[src/rtl/smc_timing_counter.sv]
// smc_timing_counter
// Timing counter stage feeding the SMC state machine. Captures the per-access
// timing configuration on each accepted access and runs the chip-select
// leading-edge, wait-state and chip-select trailing-edge countdowns. The
// counters re-arm from the stored configuration at the end of each
// sub-access so that multiple accesses repeat the same timing.
module smc_timing_counter #(
   parameter int WS_W   = 8,
   parameter int EDGE_W = 2
) (
   input  logic              sys_clk1,
   input  logic              n_sys_reset1,
   input  logic              valid_access,
   input  logic              le_enable,
   input  logic              ws_enable,
   input  logic              cste_enable,
   input  logic              smc_done,
   input  logic [EDGE_W-1:0] cfg_csle,
   input  logic [WS_W-1:0]   cfg_ws,
   input  logic [EDGE_W-1:0] cfg_cste,
   input  logic [EDGE_W-1:0] cfg_oete,
   output logic [EDGE_W-1:0] r_csle_count,
   output logic [WS_W-1:0]   r_ws_count,
   output logic [EDGE_W-1:0] r_cste_count,
   output logic [EDGE_W-1:0] r_csle_store,
   output logic [EDGE_W-1:0] r_oete_store,
   output logic              counters_idle
);

   // Next value of an edge-width counter: load beats decrement, decrement
   // beats reload, and the decrement saturates at zero instead of wrapping.
   function automatic logic [EDGE_W-1:0] edge_next(
      input logic [EDGE_W-1:0] cnt,
      input logic [EDGE_W-1:0] cfg,
      input logic [EDGE_W-1:0] store,
      input logic              load,
      input logic              en,
      input logic              done
   );
      logic [EDGE_W-1:0] nxt;
      if (load) begin
         nxt = cfg;
      end else if (en) begin
         if (cnt != {EDGE_W{1'b0}}) begin
            nxt = cnt - EDGE_W'(1);
         end else begin
            nxt = {EDGE_W{1'b0}};
         end
      end else if (done) begin
         nxt = store;
      end else begin
         nxt = cnt;
      end
      return nxt;
   endfunction

   // Same priority rules for the wider wait-state counter.
   function automatic logic [WS_W-1:0] ws_next(
      input logic [WS_W-1:0] cnt,
      input logic [WS_W-1:0] cfg,
      input logic [WS_W-1:0] store,
      input logic            load,
      input logic            en,
      input logic            done
   );
      logic [WS_W-1:0] nxt;
      if (load) begin
         nxt = cfg;
      end else if (en) begin
         if (cnt != {WS_W{1'b0}}) begin
            nxt = cnt - WS_W'(1);
         end else begin
            nxt = {WS_W{1'b0}};
         end
      end else if (done) begin
         nxt = store;
      end else begin
         nxt = cnt;
      end
      return nxt;
   endfunction

   logic [EDGE_W-1:0] csle_count_q, csle_count_d;
   logic [WS_W-1:0]   ws_count_q,   ws_count_d;
   logic [EDGE_W-1:0] cste_count_q, cste_count_d;
   logic [EDGE_W-1:0] csle_store_q, csle_store_d;
   logic [WS_W-1:0]   ws_store_q,   ws_store_d;
   logic [EDGE_W-1:0] cste_store_q, cste_store_d;
   logic [EDGE_W-1:0] oete_store_q, oete_store_d;

   // Capture configuration on an accepted access; otherwise hold it.
   always_comb begin
      csle_store_d = csle_store_q;
      ws_store_d   = ws_store_q;
      cste_store_d = cste_store_q;
      oete_store_d = oete_store_q;
      if (valid_access) begin
         csle_store_d = cfg_csle;
         ws_store_d   = cfg_ws;
         cste_store_d = cfg_cste;
         oete_store_d = cfg_oete;
      end else begin
         csle_store_d = csle_store_q;
         ws_store_d   = ws_store_q;
         cste_store_d = cste_store_q;
         oete_store_d = oete_store_q;
      end
   end

   // Countdown next-state; load uses cfg directly so it is visible next cycle.
   always_comb begin
      csle_count_d = edge_next(csle_count_q, cfg_csle, csle_store_q,
                               valid_access, le_enable, smc_done);
      ws_count_d   = ws_next(ws_count_q, cfg_ws, ws_store_q,
                             valid_access, ws_enable, smc_done);
      cste_count_d = edge_next(cste_count_q, cfg_cste, cste_store_q,
                               valid_access, cste_enable, smc_done);
   end

   // State registers, cleared asynchronously by the system reset.
   always_ff @(posedge sys_clk1 or negedge n_sys_reset1) begin
      if (!n_sys_reset1) begin
         csle_count_q <= {EDGE_W{1'b0}};
         ws_count_q   <= {WS_W{1'b0}};
         cste_count_q <= {EDGE_W{1'b0}};
         csle_store_q <= {EDGE_W{1'b0}};
         ws_store_q   <= {WS_W{1'b0}};
         cste_store_q <= {EDGE_W{1'b0}};
         oete_store_q <= {EDGE_W{1'b0}};
      end else begin
         csle_count_q <= csle_count_d;
         ws_count_q   <= ws_count_d;
         cste_count_q <= cste_count_d;
         csle_store_q <= csle_store_d;
         ws_store_q   <= ws_store_d;
         cste_store_q <= cste_store_d;
         oete_store_q <= oete_store_d;
      end
   end

   assign r_csle_count  = csle_count_q;
   assign r_ws_count    = ws_count_q;
   assign r_cste_count  = cste_count_q;
   assign r_csle_store  = csle_store_q;
   assign r_oete_store  = oete_store_q;
   assign counters_idle = (csle_count_q == {EDGE_W{1'b0}}) &&
                          (ws_count_q   == {WS_W{1'b0}})   &&
                          (cste_count_q == {EDGE_W{1'b0}});

endmodule

[config.mk]
export PLATFORM = ihp-sg13g2
export DESIGN_NAME = smc_timing_counter
export DESIGN_NICKNAME = d
export VERILOG_FILES = /design/src/rtl/smc_timing_counter.sv
export SDC_FILE = /design/constraint.sdc
export NUM_CORES = 1
export LEC_CHECK = 0
export BUFFER_PORTS_ARGS = -buffer_cell sg13g2_buf_2
export CAP_MARGIN = 20
export CORE_AREA = 20 20 120 123
export DETAILED_ROUTE_END_ITERATION = 7
export DIE_AREA = 0 0 140 143
export SKIP_CTS_REPAIR_TIMING = 1
export SLEW_MARGIN = 10
export SYNTH_ARGS = -nofsm -noshare
export SYNTH_HDL_FRONTEND = slang
export SYNTH_SLANG_ARGS = --single-unit
[constraint.sdc]
create_clock -name sys_clk1 -period 1.1 [get_ports sys_clk1]
set_input_delay 0.055 -clock sys_clk1 [delete_from_list [all_inputs] [get_ports sys_clk1]]
set_output_delay 0.055 -clock sys_clk1 [all_outputs]
set_load 0.03 [all_outputs]
[ihp-sg13g2_excerpts/config.mk]
# Some lines of ihp-sg13g2/config.mk
# The design's config.mk overrides what is set with ?=.
export DONT_USE_CELLS += \
sg13g2_lgcp_1 \
sg13g2_sighold \
sg13g2_slgcp_1 \
sg13g2_dfrbp_2
export IO_PLACER_V ?= Metal2
export IO_PLACER_H ?= Metal3
export MIN_ROUTING_LAYER    ?= Metal2
export MAX_ROUTING_LAYER    ?= Metal5
[ihp-sg13g2_excerpts/tech.lef]
# Some lines of ihp-sg13g2/lef/sg13g2_tech.lef
LAYER Metal1
  TYPE ROUTING ;
  DIRECTION HORIZONTAL ;
  PITCH 0.42 ;
  WIDTH 0.16 ;
END Metal1
LAYER Metal2
  TYPE ROUTING ;
  DIRECTION VERTICAL ;
  PITCH 0.48 ;
  WIDTH 0.20 ;
END Metal2
LAYER Metal3
  TYPE ROUTING ;
  DIRECTION HORIZONTAL ;
  PITCH 0.42 ;
  WIDTH 0.20 ;
END Metal3
LAYER Metal4
  TYPE ROUTING ;
  DIRECTION VERTICAL ;
  PITCH 0.48 ;
  WIDTH 0.20 ;
END Metal4
LAYER Metal5
  TYPE ROUTING ;
  DIRECTION HORIZONTAL ;
  PITCH 0.42 ;
  WIDTH 0.20 ;
END Metal5
# Some lines of ihp-sg13g2/lef/sg13g2_stdcell.lef
SITE CoreSite
  CLASS CORE ;
  SIZE 0.48 BY 3.78 ;
END CoreSite
[ihp-sg13g2_excerpts/setRC.tcl]
# Some lines of ihp-sg13g2/setRC.tcl
# kohm/um and pF/um, for estimates until the routed wires are extracted.
set_layer_rc -layer Metal2 -resistance 2.53519E-03 -capacitance 1.69121E-04
set_layer_rc -layer Metal3 -resistance 1.54329E-03 -capacitance 1.82832E-04
set_layer_rc -layer Metal4 -resistance 6.31424E-04 -capacitance 1.66454E-04
set_layer_rc -layer Metal5 -resistance 6.84051E-04 -capacitance 8.57431E-05
set_wire_rc -signal -resistance 2.07259E-03 -capacitance 1.73072E-04
set_wire_rc -clock -resistance 2.48603E-03 -capacitance 1.44812E-04
[ihp-sg13g2_excerpts/cells.lib]
/* An excerpt, not the whole library; the values are those that the flow read. It holds, for a
   selection of cell families, the type with the most instances after synthesis of the first run.
   Some cells of the worst setup path after layout of the first run are included. Some of that
   path's arcs have their delay table, with only the index points near the path's slews and loads.
   Further tables are examples, with their first few index points only. Everything else is left out.
   */
/* ihp-sg13g2/lib/sg13g2_stdcell_typ_1p20V_25C.lib */
library (sg13g2_stdcell_typ_1p20V_25C) {
  delay_model : table_lookup;
  capacitive_load_unit (1,pf);
  leakage_power_unit : "1pW";
  time_unit : "1ns";
  voltage_unit : "1V";
  input_threshold_pct_fall : 50;
  input_threshold_pct_rise : 50;
  nom_temperature : 25;
  nom_voltage : 1.2;
  output_threshold_pct_fall : 50;
  output_threshold_pct_rise : 50;
  slew_lower_threshold_pct_fall : 20;
  slew_lower_threshold_pct_rise : 20;
  slew_upper_threshold_pct_fall : 80;
  slew_upper_threshold_pct_rise : 80;
  operating_conditions (sg13g2_stdcell_typ_1p20V_25C) {
    process : 1;
    temperature : 25;
    voltage : 1.2;
  }
  lu_table_template (TIMING_DELAY_7x7ds1) {
    variable_1 : input_net_transition;
    variable_2 : total_output_net_capacitance;
  }
  power_lut_template (passive_POWER_7x1ds1) {
    variable_1 : input_transition_time;
  }
  cell (sg13g2_a22oi_1) {
    area : 10.8486;
    cell_leakage_power : 138.865;
    pin (Y) {
      direction : "output";
      function : "!((A1*A2)+(B1*B2))";
    }
    pin (A1) {
      direction : "input";
      capacitance : 0.00310361;
      rise_capacitance : 0.00308057;
      fall_capacitance : 0.00312665;
    }
    pin (A2) {
      direction : "input";
      capacitance : 0.00309569;
      rise_capacitance : 0.00314706;
      fall_capacitance : 0.00304433;
    }
    pin (B1) {
      direction : "input";
      capacitance : 0.00303787;
      rise_capacitance : 0.00317505;
      fall_capacitance : 0.0029007;
    }
    pin (B2) {
      direction : "input";
      capacitance : 0.00301539;
      rise_capacitance : 0.00307879;
      fall_capacitance : 0.002952;
    }
  }
  cell (sg13g2_buf_2) {
    area : 9.072;
    pin (X) {
      direction : "output";
      function : "A";
      timing () {
        related_pin : "A";
        timing_sense : positive_unate;
        timing_type : combinational;
        cell_rise (TIMING_DELAY_7x7ds1) {
          index_1 ("0.0186, 0.0966, 0.174");
          index_2 ("0.001, 0.0468, 0.078");
          values ( \
            "0.0560683, 0.126202, 0.169967", \
            "0.0935084, 0.164723, 0.20844", \
            "0.117733, 0.190429, 0.234213" \
          );
        }
        cell_fall (TIMING_DELAY_7x7ds1) {
          index_1 ("0.0186, 0.0966, 0.174");
          index_2 ("0.001, 0.0468");
          values ( \
            "0.0610477, 0.122568", \
            "0.0973287, 0.160149", \
            "0.121182, 0.185907" \
          );
        }
      }
    }
    pin (A) {
      direction : "input";
      capacitance : 0.00261926;
      rise_capacitance : 0.002663;
      fall_capacitance : 0.00257552;
    }
  }
  cell (sg13g2_dfrbpq_1) {
    area : 48.9888;
    cell_leakage_power : 510.516;
    pin (Q) {
      direction : "output";
      function : "IQ";
    }
    pin (CLK) {
      direction : "input";
      capacitance : 0.00276968;
      rise_capacitance : 0.00296935;
      fall_capacitance : 0.00253673;
      internal_power () {
        rise_power (passive_POWER_7x1ds1) {
          index_1 ("0.0186, 0.0966");
          values ( \
            "0.0110468, 0.0106605" \
          );
        }
      }
    }
    pin (D) {
      direction : "input";
      capacitance : 0.00141962;
      rise_capacitance : 0.00140953;
      fall_capacitance : 0.00142972;
    }
    pin (RESET_B) {
      direction : "input";
      capacitance : 0.00508666;
      rise_capacitance : 0.00509659;
      fall_capacitance : 0.00507838;
    }
    ff (IQ,IQN) {
      clear : "RESET_B'";
      clocked_on : "CLK";
      next_state : "D";
    }
  }
  cell (sg13g2_dfrbpq_2) {
    area : 50.8032;
    pin (Q) {
      direction : "output";
      function : "IQ";
      timing () {
        related_pin : "CLK";
        timing_sense : non_unate;
        timing_type : rising_edge;
        cell_fall (TIMING_DELAY_7x7ds1) {
          index_1 ("0.0186, 0.0966");
          index_2 ("0.001, 0.0468");
          values ( \
            "0.166796, 0.229169", \
            "0.204373, 0.266674" \
          );
        }
      }
    }
    pin (CLK) {
      direction : "input";
      capacitance : 0.00277906;
      rise_capacitance : 0.00297907;
      fall_capacitance : 0.00254571;
    }
    pin (D) {
      direction : "input";
      capacitance : 0.00142328;
      rise_capacitance : 0.00141333;
      fall_capacitance : 0.00143324;
    }
    pin (RESET_B) {
      direction : "input";
      capacitance : 0.00513072;
      rise_capacitance : 0.00514108;
      fall_capacitance : 0.00512209;
    }
    ff (IQ,IQN) {
      clear : "RESET_B'";
      clocked_on : "CLK";
      next_state : "D";
    }
  }
  cell (sg13g2_inv_1) {
    area : 5.4432;
    cell_leakage_power : 63.0032;
    pin (Y) {
      direction : "output";
      function : "!(A)";
    }
    pin (A) {
      direction : "input";
      capacitance : 0.00286745;
      rise_capacitance : 0.0029192;
      fall_capacitance : 0.00281571;
    }
  }
  cell (sg13g2_mux2_1) {
    area : 18.144;
    cell_leakage_power : 246.339;
    pin (X) {
      direction : "output";
      function : "(!S*A0)+(S*A1)";
    }
    pin (A0) {
      direction : "input";
      capacitance : 0.00278055;
      rise_capacitance : 0.00282301;
      fall_capacitance : 0.00273808;
    }
    pin (A1) {
      direction : "input";
      capacitance : 0.00288461;
      rise_capacitance : 0.0029269;
      fall_capacitance : 0.00284232;
    }
    pin (S) {
      direction : "input";
      capacitance : 0.00505031;
      rise_capacitance : 0.00509659;
      fall_capacitance : 0.00500403;
    }
  }
  cell (sg13g2_nand2_1) {
    area : 7.2576;
    cell_leakage_power : 81.2456;
    pin (Y) {
      direction : "output";
      function : "!(A*B)";
    }
    pin (A) {
      direction : "input";
      capacitance : 0.00288593;
      rise_capacitance : 0.00292764;
      fall_capacitance : 0.00284422;
    }
    pin (B) {
      direction : "input";
      capacitance : 0.00297812;
      rise_capacitance : 0.00309603;
      fall_capacitance : 0.0028602;
    }
  }
  cell (sg13g2_nand4_1) {
    area : 10.8864;
    pin (Y) {
      direction : "output";
      function : "!(A*B*C*D)";
      timing () {
        related_pin : "A";
        timing_sense : negative_unate;
        timing_type : combinational;
        cell_fall (TIMING_DELAY_7x7ds1) {
          index_1 ("0.0186, 0.0966, 0.174");
          index_2 ("0.001, 0.0234, 0.039");
          values ( \
            "0.0571422, 0.23621, 0.358715", \
            "0.0832838, 0.269501, 0.392465", \
            "0.101703, 0.302745, 0.426483" \
          );
        }
      }
    }
    pin (A) {
      direction : "input";
      capacitance : 0.00287103;
      rise_capacitance : 0.00290247;
      fall_capacitance : 0.00283958;
    }
    pin (B) {
      direction : "input";
      capacitance : 0.00301034;
      rise_capacitance : 0.00310698;
      fall_capacitance : 0.00291369;
    }
    pin (C) {
      direction : "input";
      capacitance : 0.00302907;
      rise_capacitance : 0.00313842;
      fall_capacitance : 0.00291972;
    }
    pin (D) {
      direction : "input";
      capacitance : 0.00299934;
      rise_capacitance : 0.00312127;
      fall_capacitance : 0.00287742;
    }
  }
  cell (sg13g2_nor3_2) {
    area : 16.3296;
    pin (Y) {
      direction : "output";
      function : "!(A+B+C)";
      timing () {
        related_pin : "A";
        timing_sense : negative_unate;
        timing_type : combinational;
        cell_rise (TIMING_DELAY_7x7ds1) {
          index_1 ("0.0186, 0.0966");
          index_2 ("0.001, 0.0468");
          values ( \
            "0.0698204, 0.274513", \
            "0.0948904, 0.301871" \
          );
        }
      }
    }
    pin (A) {
      direction : "input";
      capacitance : 0.00575969;
      rise_capacitance : 0.00569391;
      fall_capacitance : 0.00582547;
    }
    pin (B) {
      direction : "input";
      capacitance : 0.0057518;
      rise_capacitance : 0.00575015;
      fall_capacitance : 0.00575344;
    }
    pin (C) {
      direction : "input";
      capacitance : 0.00557185;
      rise_capacitance : 0.00574315;
      fall_capacitance : 0.00540054;
    }
  }
  cell (sg13g2_nor4_2) {
    area : 21.7728;
    pin (Y) {
      direction : "output";
      function : "!(A+B+C+D)";
      timing () {
        related_pin : "D";
        timing_sense : negative_unate;
        timing_type : combinational;
        cell_rise (TIMING_DELAY_7x7ds1) {
          index_1 ("0.0186, 0.0966");
          index_2 ("0.001, 0.0468");
          values ( \
            "0.0622659, 0.339914", \
            "0.0865372, 0.365531" \
          );
        }
      }
    }
    pin (A) {
      direction : "input";
      capacitance : 0.00575888;
      rise_capacitance : 0.00569235;
      fall_capacitance : 0.0058254;
    }
    pin (B) {
      direction : "input";
      capacitance : 0.00571716;
      rise_capacitance : 0.00569981;
      fall_capacitance : 0.0057345;
    }
    pin (C) {
      direction : "input";
      capacitance : 0.00567206;
      rise_capacitance : 0.00570015;
      fall_capacitance : 0.00564397;
    }
    pin (D) {
      direction : "input";
      capacitance : 0.00553397;
      rise_capacitance : 0.00571868;
      fall_capacitance : 0.00534926;
    }
  }
}
-- Yosys cells after proc, flatten, opt, wreduce, memory -nomap -nowiden
Cells that the tools add are included.
- bits in registers: 26
- input bits: 21
- output and inout port bits: 17
- logic and storage cells: 33
- $add $sub $neg: 3
- muxes and demuxes: 12
- reduce and logical (&&, ||, !) cells: 11
- operators by type and width (cell ; number):
    $mux 8 ; 4
    $mux 2 ; 8
    $reduce_bool 3->1 ; 3
    $logic_not 8->1 ; 1
    $reduce_bool 8->1 ; 1
    $sub 8x1->8 const B ; 1
    $logic_not 2->1 ; 2
    $reduce_bool 2->1 ; 2
    $sub 2x1->2 const B ; 2
    $logic_and 1x1->1 ; 2

-- Depth between registers and ports, before layout
Gate-level depths: netlist of the first run.
- depth in word-level cells: 4
- gate-level depth with buffers: 6
- depth with buffers taken out: 4

-- Least setup slack after synthesis of the first run
Ideal clock, no wire load.
- kind: register to output
- start point: reg ws_count_q[0], in the netlist r_ws_count[0]
- end point: out counters_idle
- arrival time: 1088 ps
- required time: 1045 ps
- slack: -43 ps
- stages on the path, launching flop included: 4
- buffers on the path: 0
- cells stage by stage: dfrbpq_1 nor3_2 nand4_1 nor4_1
- cells in the longest elaborated chain, start to end: 3
- ends and longest elaborated chain (what ; RTL line ; text):
    start: declaration ; 84 ; logic [WS_W-1:0] ws_count_q, ws_count_d;
    start signal: assignment ; 124 ; ws_count_q <= {WS_W{1'b0}};
    start signal: assignment ; 132 ; ws_count_q <= ws_count_d;
    $logic_not 8->1 ; 147 ; (ws_count_q == {WS_W{1'b0}}) &&
    $logic_and 1x1->1 ; 146 ; assign counters_idle = (csle_count_q == {EDGE_W{1'b0}}) &&
    $logic_and 1x1->1 ; 147 ;
    end: declaration ; 27 ; output logic counters_idle
Every way passes these cells.

-- Worst setup path in the final report of the first run
- start point: reg ws_count_q[2], in the netlist r_ws_count[2]
- end point: out counters_idle
The elaborated chain is that of the path after synthesis.

-- Cells and area after synthesis of the first run, for the excerpt's cell types
- cells by type (cell ; number ; total area (um2)):
    dfrbpq_1 ; 26 ; 1273.7
    mux2_1 ; 18 ; 326.6
    a22oi_1 ; 14 ; 151.9
    nand2_1 ; 11 ; 79.8
    inv_1 ; 11 ; 59.9
    buf_2 ; 4 ; 36.3
    nor3_2 ; 1 ; 16.3
    nand4_1 ; 1 ; 10.9
    types not in the excerpt (15) ; 46 ; 462.7
    all cells ; 132 ; 2418.1

-- Slew, load and delay along the final worst setup path of the first run
Loads are pin plus wire capacitance. Wire resistance can move a delay away from a plain table lookup.
- kind: register to output
- launch clock arrival: 0.1977 ns
- arc by arc (cell ; pins ; transitions ; input wire delay (ns) ; input slew (ns) ; fanout ; output load (pF) ; arc delay (ns)):
    dfrbpq_2 ; CLK to Q ; rise to fall ; 0.0000 ; 0.0497 ; 3 ; 0.0148 ; 0.2006
    nor3_2 ; A to Y ; fall to rise ; 0.0001 ; 0.0358 ; 3 ; 0.0112 ; 0.1210
    nand4_1 ; A to Y ; rise to fall ; 0.0001 ; 0.1061 ; 1 ; 0.0061 ; 0.1286
    buf_2 ; A to X ; fall to fall ; 0.0001 ; 0.1113 ; 3 ; 0.0178 ; 0.1249
    nor4_2 ; D to Y ; fall to rise ; 0.0004 ; 0.0415 ; 1 ; 0.0042 ; 0.0889
    buf_2 ; A to X ; rise to rise ; 0.0000 ; 0.0995 ; 1 ; 0.0342 ; 0.1458
- arrival time: 1.0088 ns
- required time: 1.0450 ns
- slack: 0.0362 ns

==> results.json, run 1 <==
{
  "diodes": 0,
  "finalNetCount": 216,
  "p_leak_nw": 441,
  "first_pass_iters": 4,
  "min_period_ps": 1060,
  "skew_ps": 4.72,
  "cts_num_sinks": 26,
  "clock_latency_ps": 200,
  "grt_usage": 0.0367,
  "ys_seq_area_frac": 0.527,
  "finalSetupTns_ps": 0,
  "startpoint_type": "flip-flop",
  "postRouteAntennaNets": 0,
  "yosysUniqueCellTypes": 23,
  "wl_um": 5460,
  "outcome": "completed",
  "p_per_area_nw_per_um2": 751,
  "cp.depth": 5,
  "cp_max_fo": 3,
  "metal2_length_um": 3020,
  "grt_max_degree": 9,
  "fp.dieW_um": 140,
  "overflow": 0,
  "fp.dieH_um": 143,
  "highest_layer": "Metal4",
  "drv_fanout": 0,
  "drtIter0Drc": 58,
  "cts_root_buf": "buf_4",
  "crit_buf_inv": 2,
  "place_area_um2": 2820,
  "start_util": 0.246,
  "netlist_instances": 132,
  "r2r_setup_slack_ps": 70,
  "drc": 0,
  "vdd_ir_drop_max_uv": 3870,
  "r2r_start": "r_ws_count[1]$_DFFE_PN0P_",
  "setup_viol_count_final": 0,
  "worstReg2RegEnd": "r_ws_count[5]$_DFFE_PN0P_",
  "numCtsBuffers": 5,
  "max_stage_delay_ps": 200,
  "final_hold_viol_count": 0,
  "utilization": 0.305,
  "cp_data_arrival_time_ps": 1010,
  "hp-class": "in2reg",
  "place.detailed.hpwl_um": 4230,
  "worst-slew-pin-transition_ps": 374,
  "top_level_ports": 38,
  "cp.required_ps": 1040,
  "relSlewSlack": 0.851,
  "path_delay_family": "simple AND/OR/NAND/NOR gates",
  "synth_seq_cells": 26,
  "die-area_um2": 20000,
  "clk_pin_slew_ps": 50,
  "cap_violations": 0,
  "gp_congestion": 0.501,
  "antenna_found_initial": 0,
  "rows": 26,
  "ys_warn_count": 1,
  "hold_depth": 3,
  "wl_per_cell_um": 28.0,
  "coreArea_um2": 9810,
  "fmax_ghz": 0.940,
  "clock_path_buffers": 2,
  "wl_metal4_um": 242,
  "synthesis.nets": 153,
  "finalInstanceArea_um2": 2990,
  "taps": 0,
  "area_growth_pct": 23.6,
  "whs_ps": 37.3,
  "cts_tree": "built",
  "hold_path.startpoint": "cfg_csle[1]",
  "grt_pass1_wl_um": 7830,
  "num_vias": 1205,
  "synth.largest_area_cell": "dfrbpq_1",
  "layout_worst_path_cycle_share": 0.967,
  "crit_chain": "nor3_2, nand4_1, buf_2, nor4_2, buf_2",
  "final_common_cell": "buf_2",
  "cp_common_cell": "buf_2",
  "endpoint_kind": "output pin",
  "grt_pass1_vias": 1156,
  "portBuffers": 37,
  "holdPathEnd": "r_csle_count[1]$_DFFE_PN0P_",
  "metal3WireLength_um": 2200,
  "rr_worst_depth": 5,
  "drive_gt1_frac": 0.256,
  "final_cell_mix": "buf_2 (39), dfrbpq_1 (23), buf_1 (22)",
  "synth_area_per_cell_um2": 18.3,
  "synth_area_leaders": "dfrbpq_1 (53%), mux2_1 (14%), a22oi_1 (6.3%)",
  "cp_slowest_cell": "dfrbpq_2",
  "path_class": "reg2out",
  "yosys.area.top_type_share": 0.527,
  "ctsHtreeMaxLevel": 2,
  "power_mw": 2.25,
  "maxSlewViolCount": 0,
  "syn_area_um2": 2420,
  "vias_per_cell": 6.18
}
registers in the layout (all words and copies together), names as in the netlist:
signal        flops
r_cste_count      2
ws_store_q        8
r_csle_store      2
r_oete_store      2
r_csle_count      2
r_ws_count        8
cste_store_q      2
cell type report:
type                    instances  area (um2)
clock buffers                   5        72.6
clock inverters                 2        10.9
fillers                       656        6820
inverters                      11        59.9
multi-input cells              90        1050
flip-flops and latches         26        1280
repair buffers                 61         513
power by group:
group | internal [mW] | switching [mW]
Sequential | 1.39 | 0.0574
Combinational | 0.184 | 0.233
Clock | 0.174 | 0.208
Total | 1.75 | 0.498
cell usage after synthesis:
cell,number
or2_1,2
buf_1,1
nand4_1,1
mux2_1,18
or4_1,1
a221oi_1,4
nor2_2,1
nor3_1,1
nor4_1,4
nor3_2,1
a21o_1,3
nand2_1,11
nand2b_1,7
nand3_1,1
o21ai_1,9
dfrbpq_1,26
nor2_1,2
a21oi_1,5
inv_1,11
a22oi_1,14
buf_2,4
nor2b_1,4
nand3b_1,1
worst reg2reg max path: stages, from the launching register on:
cell	delay (ps)
dfrbpq_2	200
buf_1	80
nor4_1	290
nand2_1	130
a21o_1	140
a22oi_1	70
how the worst max path moves through the flow:
| stage | to | slack (ps) | from |
|---|---|---|---|
| 3_3_place_gp | r_ws_count[6]$_DFFE_PN0P_ | 100 | r_ws_count[0]$_DFFE_PN0P_ |
| 4_1_cts | counters_idle | -120 | r_ws_count[0]$_DFFE_PN0P_ |
| 3_5_place_dp | r_ws_count[6]$_DFFE_PN0P_ | 90 | r_ws_count[0]$_DFFE_PN0P_ |
| 5_1_grt | counters_idle | -30 | r_ws_count[3]$_DFFE_PN0P_ |
| 2_1_floorplan | counters_idle | 110 | r_ws_count[0]$_DFFE_PN0P_ |
| 6_report | counters_idle | 40 | r_ws_count[2]$_DFFE_PN0P_ |
per-layer routing:
layer   track usage  vias to the layer above
Metal5            0                        -
Metal1            -                      629
Metal2       0.0998                      542
Metal4            0                        0
Metal3       0.0537                       34
cells by family (layout without fill, tap and decap cells):
family / after synthesis / count (layout) / share of synthesized area
mux: 18 / 18 / 0.135
simple gates: 37 / 37 / 0.140
flops: 26 / 26 / 0.527
buf+inv: 16 / 79 / 0.0428
compound gates: 35 / 35 / 0.155
metrics by stage:
step / setup WS, ps / cells
detailed placement: 88.3 / 177
floorplan: 108 / 132
global route: -32.5 / 195
CTS: -124 / 184
global placement: 102 / 177
finish: 36.2 / 195
Power figures use the tool's default switching activity.
==> inputs of run 2 (changes only) <==
- CTS_BUF_LIST: default -> sg13g2_buf_8
==> run 2 against run 1 <==
Clock-buffer cell count is the same. Largest cell class unchanged. Global-route usage is the same. Cell area shrank 0.55%. Sequential share of layout area grew 0.11 points. Non-clock buffer count shrank 8. Cell count shrank 4.1%. Critical path depth is the same. Routed wire length shrank 3.6%. Sequential power is essentially flat. Core utilization shrank 0.17 points. Highest routed layer unchanged. Critical path type unchanged. Via count shrank 1.9%.
==> results.json, run 2 (synthesis results as in run 1) <==
{
  "drv_fanout": 0,
  "die-area_um2": 20000,
  "metal3WireLength_um": 2180,
  "worst-slew-pin-transition_ps": 361,
  "endpoint_kind": "output pin",
  "startpoint_type": "flip-flop",
  "grtUsagemetal3": 0.0537,
  "drc": 0,
  "wl_per_cell_um": 28.1,
  "outcome": "completed",
  "antenna_found_initial": 0,
  "utilization": 0.303,
  "gp_congestion": 0.501,
  "grt_pass1_wl_um": 7830,
  "fmax_ghz": 0.952,
  "portBuffers": 37,
  "finalSetupTns_ps": 0,
  "start_util": 0.246,
  "postRouteAntennaNets": 0,
  "setup_viol_count_final": 0,
  "min_period_ps": 1050,
  "fp.dieW_um": 140,
  "ctsHtreeMaxLevel": 2,
  "diodes": 0,
  "wl_metal4_um": 244,
  "relSlewSlack": 0.856,
  "rows": 26,
  "p_per_area_nw_per_um2": 814,
  "coreArea_um2": 9810,
  "crit_chain": "nor3_2, nand4_1, buf_2, nor4_2, buf_2",
  "grt_usage": 0.0367,
  "overflow": 0,
  "drive_gt1_frac": 0.257,
  "vias_per_cell": 6.32,
  "place.detailed.hpwl_um": 4230,
  "final_hold_viol_count": 0,
  "clock_path_buffers": 2,
  "cts_root_buf": "buf_8",
  "cp_slowest_cell": "dfrbpq_2",
  "place_area_um2": 2820,
  "layout_worst_path_cycle_share": 0.955,
  "final_common_cell": "buf_2",
  "cp_max_fo": 7,
  "path_class": "reg2out",
  "finalNetCount": 208,
  "cp_data_arrival_time_ps": 1000,
  "metal2_length_um": 2840,
  "maxSlewViolCount": 0,
  "max_stage_delay_ps": 210,
  "drtIter0Drc": 63,
  "num_vias": 1182,
  "cts_num_sinks": 26,
  "numCtsBuffers": 5,
  "r2r_setup_slack_ps": 110,
  "p_leak_nw": 442,
  "busiest_layer": "Metal2",
  "taps": 0,
  "finalInstanceArea_um2": 2970,
  "hp-class": "in2reg",
  "path_delay_family": "simple AND/OR/NAND/NOR gates",
  "wl_um": 5260,
  "crit_buf_inv": 2,
  "skew_ps": 2.17,
  "final.setup.worst_slack_ps": 49.8,
  "vdd_ir_drop_max_uv": 3880,
  "fill_cells": 660,
  "clk_pin_slew_ps": 30,
  "grt.metal2_usage": 0.0998,
  "fp.dieH_um": 143,
  "area_growth_pct": 22.9,
  "cp.required_ps": 1040,
  "dp_slack_ps": 88.3,
  "grt_pass1_vias": 1156,
  "cp_common_cell": "buf_2",
  "clock_latency_ps": 140,
  "top_level_ports": 38,
  "final_cell_mix": "buf_2 (39), dfrbpq_1 (25), mux2_1 (18)",
  "grt_use_metal4": 0,
  "grt_max_degree": 9,
  "cap_violations": 0,
  "cts_tree": "built",
  "first_pass_iters": 4
}
[run 2: layer usage]
layer	vias up	part of all wire
Metal1	612	-
Metal4	0	0.046
Metal3	37	0.41
Metal2	533	0.54
Metal5	-	0
[run 2: path summary, 6_finish.rpt]
check | endpoint | from | cells past startpoint
worst max-delay path | counters_idle | r_ws_count[0]$_DFFE_PN0P_ | 5
worst min-delay path | r_csle_count[1]$_DFFE_PN0P_ | cfg_csle[1] | 3
worst max register to register | r_ws_count[6]$_DFFE_PN0P_ | r_ws_count[0]$_DFFE_PN0P_ | 6
worst min register to register | ws_store_q[5]$_DFFE_PN0P_ | ws_store_q[5]$_DFFE_PN0P_ | 1
max in group asynchronous | ws_store_q[7]$_DFFE_PN0P_ | n_sys_reset1 | 2
min in group asynchronous | r_ws_count[4]$_DFFE_PN0P_ | n_sys_reset1 | 1
[run 2: layout make-up]
type | count | area (um2) | area share
repair buffers | 53 | 455 | 0.153
clock inverters | 2 | 10.9 | 0.00366
multi-input cells | 90 | 1050 | 0.354
inverters | 11 | 59.9 | 0.0201
clock buffers | 5 | 118 | 0.0397
flip-flops and latches | 26 | 1280 | 0.429
[run 2: worst min-delay path, delay by kind of cell]
kind            cells  cell delay, ps
compound gates      1              50
buf+inv             2              90
[run 2: where the power goes]
group          total (mW)  internal [mW]  switching, mW
Sequential           1.45           1.39         0.0611
Combinational       0.389          0.172          0.218
Clock               0.576          0.341          0.235
[run 2: stage by stage]
stage	power (mW)	hold WS (ps)	std cells
detailed placement	1.85	248	177
global route	2.51	88.2	187
floorplan	1.69	152	132
finish	2.42	94.4	187
CTS	2.43	90.0	184
global placement	1.85	240	177
==> inputs of run 3 (changes only) <==
- ABC_AREA: default -> 1
==> run 3 against run 2 <==
Global-route usage is 0.22 points lower. Largest power group unchanged. Die area stayed put. Clock-buffer cell count stayed put. Via count is 7.7% lower. Clock power is 0.9% lower. Critical path depth is 2 higher. Synthesized cell count is 0.76% lower.
==> results.json, run 3 <==
{
  "portBuffers": 37,
  "max_stage_delay_ps": 190,
  "crit_chain": "inv_1, nand3_1, nor2_2, nand4_1, buf_4, nor3_2, buf_8",
  "top_level_ports": 38,
  "ys_seq_area_frac": 0.523,
  "overflow": 0,
  "layout_worst_path_cycle_share": 0.981,
  "netlist_instances": 131,
  "die-area_um2": 20000,
  "setup_viol_count_final": 0,
  "p_int_mw": 1.89,
  "rows": 26,
  "wl_per_cell_um": 25.4,
  "first_pass_iters": 4,
  "antenna_found_initial": 0,
  "hp-class": "in2reg",
  "clk_pin_slew_ps": 30,
  "final_cell_mix": "buf_2 (38), dfrbpq_1 (24), inv_1 (15), buf_1 (15), mux2_1 (13)",
  "final_hold_viol_count": 0,
  "grt_usage": 0.0345,
  "synthFlopType": "dfrbpq_1",
  "power.switching_mw": 0.491,
  "grt_pass1_vias": 1208,
  "drtIter0Drc": 52,
  "cts_tree": "built",
  "outcome": "completed",
  "finalNetCount": 210,
  "wl_um": 4810,
  "grt_pass1_wl_um": 7420,
  "ys_warn_count": 1,
  "fmax_ghz": 0.927,
  "clock_path_buffers": 2,
  "cp_max_fo": 5,
  "clock_latency_ps": 140,
  "drive_gt1_frac": 0.328,
  "vdd_ir_drop_max_uv": 4990,
  "ctsHtreeMaxLevel": 2,
  "cp_slowest_cell": "dfrbpq_2",
  "yosysUniqueCellTypes": 22,
  "coreArea_um2": 9810,
  "fp.dieH_um": 143,
  "synth_area_leaders": "dfrbpq_1 (52%), mux2_1 (9.7%), a221oi_1 (4.8%)",
  "synth_area_per_cell_um2": 18.6,
  "skew_ps": 1.43,
  "cap_violations": 0,
  "synthesis.nets": 152,
  "syn_area_um2": 2440,
  "cp.required_ps": 1040,
  "cts_root_buf": "buf_8",
  "r2r_setup_slack_ps": 70,
  "synth_seq_cells": 26,
  "rr_worst_depth": 9,
  "power_mw": 2.38,
  "grt_max_degree": 9,
  "pwr-share-comb": 0.158,
  "drv_fanout": 0,
  "startpoint_type": "flip-flop",
  "p_per_area_nw_per_um2": 794,
  "postRouteAntennaNets": 0,
  "min_period_ps": 1080,
  "fill_cells": 674,
  "gp_congestion": 0.512,
  "finalSetupTns_ps": 0,
  "power.share.clock": 0.240,
  "relSlewSlack": 0.904,
  "endpoint_kind": "output pin",
  "place.detailed.hpwl_um": 3890,
  "worst-slew-pin-transition_ps": 241,
  "fp.dieW_um": 140,
  "maxSlewViolCount": 0,
  "synth.largest_area_cell": "dfrbpq_1",
  "taps": 0,
  "numCtsBuffers": 5,
  "vias_per_cell": 5.77,
  "swShare": 0.206,
  "drc": 0,
  "area_growth_pct": 23.0,
  "rsz0062_at_grt": "true",
  "p_leak_nw": 440,
  "start_util": 0.248,
  "p_seq_frac": 0.602,
  "final_common_cell": "buf_2",
  "hold_depth": 2,
  "num_vias": 1091,
  "synth_most_common_cell": "dfrbpq_1",
  "cts_num_sinks": 26,
  "path_class": "reg2out",
  "diodes": 0,
  "yosys.area.top_type_share": 0.523,
  "cp_data_arrival_time_ps": 1020,
  "netlist_top_cells_count": "dfrbpq_1 (26), inv_1 (14), mux2_1 (13), nand3_1 (10), nor2_1 (9)"
}
## run 3: path summary, 6_finish.rpt
path	from	endpoint
setup / recovery	r_ws_count[2]$_DFFE_PN0P_	counters_idle
hold / removal	cfg_oete[0]	r_oete_store[0]$_DFFE_PN0P_
setup reg to reg	r_ws_count[2]$_DFFE_PN0P_	r_ws_count[3]$_DFFE_PN0P_
hold reg to reg	ws_store_q[4]$_DFFE_PN0P_	ws_store_q[4]$_DFFE_PN0P_
max in group asynchronous	n_sys_reset1	r_ws_count[3]$_DFFE_PN0P_
min in group asynchronous	n_sys_reset1	r_oete_store[0]$_DFFE_PN0P_
## run 3: power groups by stage
| stage | registers [mW] | clock network, mW | logic (mW) |
|---|---|---|---|
| detailed placement | 1.44 | 0 | 0.373 |
| CTS | 1.43 | 0.580 | 0.375 |
| global route | 1.44 | 0.604 | 0.413 |
| finish | 1.43 | 0.571 | 0.376 |
| floorplan | 1.50 | 0 | 0.167 |
| global placement | 1.44 | 0 | 0.370 |
## run 3: cell families (layout without fill, tap and decap cells)
family | Yosys count | in the layout | share of synthesized area
AOI/OAI and AO/OA | 29 | 29 | 0.143
xor gates and xnor gates | 5 | 5 | 0.0298
buffers and inverters | 21 | 79 | 0.0700
DFF | 26 | 26 | 0.523
muxes | 13 | 13 | 0.0968
and+or+nand+nor | 37 | 37 | 0.138
## run 3: metrics by stage
step	hold WS [ps]	util	area, um2	setup WS (ps)	cells
floorplan	152	-	2440	79.9	131
detailed placement	247	0.285	2800	56.7	176
global route	97.5	0.305	3000	-52.2	189
global placement	243	0.285	2800	75.0	176
CTS	96.0	0.298	2930	-111	183
finish	101	0.305	3000	20.7	189
## run 3: layer usage
metal   track usage  vias to the layer above  routed length [um]
Metal4            0                        0                  24
Metal5            0                        -                   0
Metal3       0.0631                        4                2380
Metal1            -                      604                   -
Metal2       0.0764                      483                2410
## run 3: worst max-delay path: cells and delay by family (launching register included)
family | cells | cell delay, ps
buffers and inverters | 3 | 290
flip-flops | 1 | 190
AND/OR/NAND/NOR | 4 | 390
## run 3: cell type report
cell class | count | area (um2) | share of cell area
sequential | 26 | 1280 | 0.426
multi-input combinational | 84 | 992 | 0.331
clock buffer | 5 | 118 | 0.0393
inverter | 16 | 92.5 | 0.0309
clock inverter | 2 | 10.9 | 0.00363
timing repair buffer | 56 | 506 | 0.169
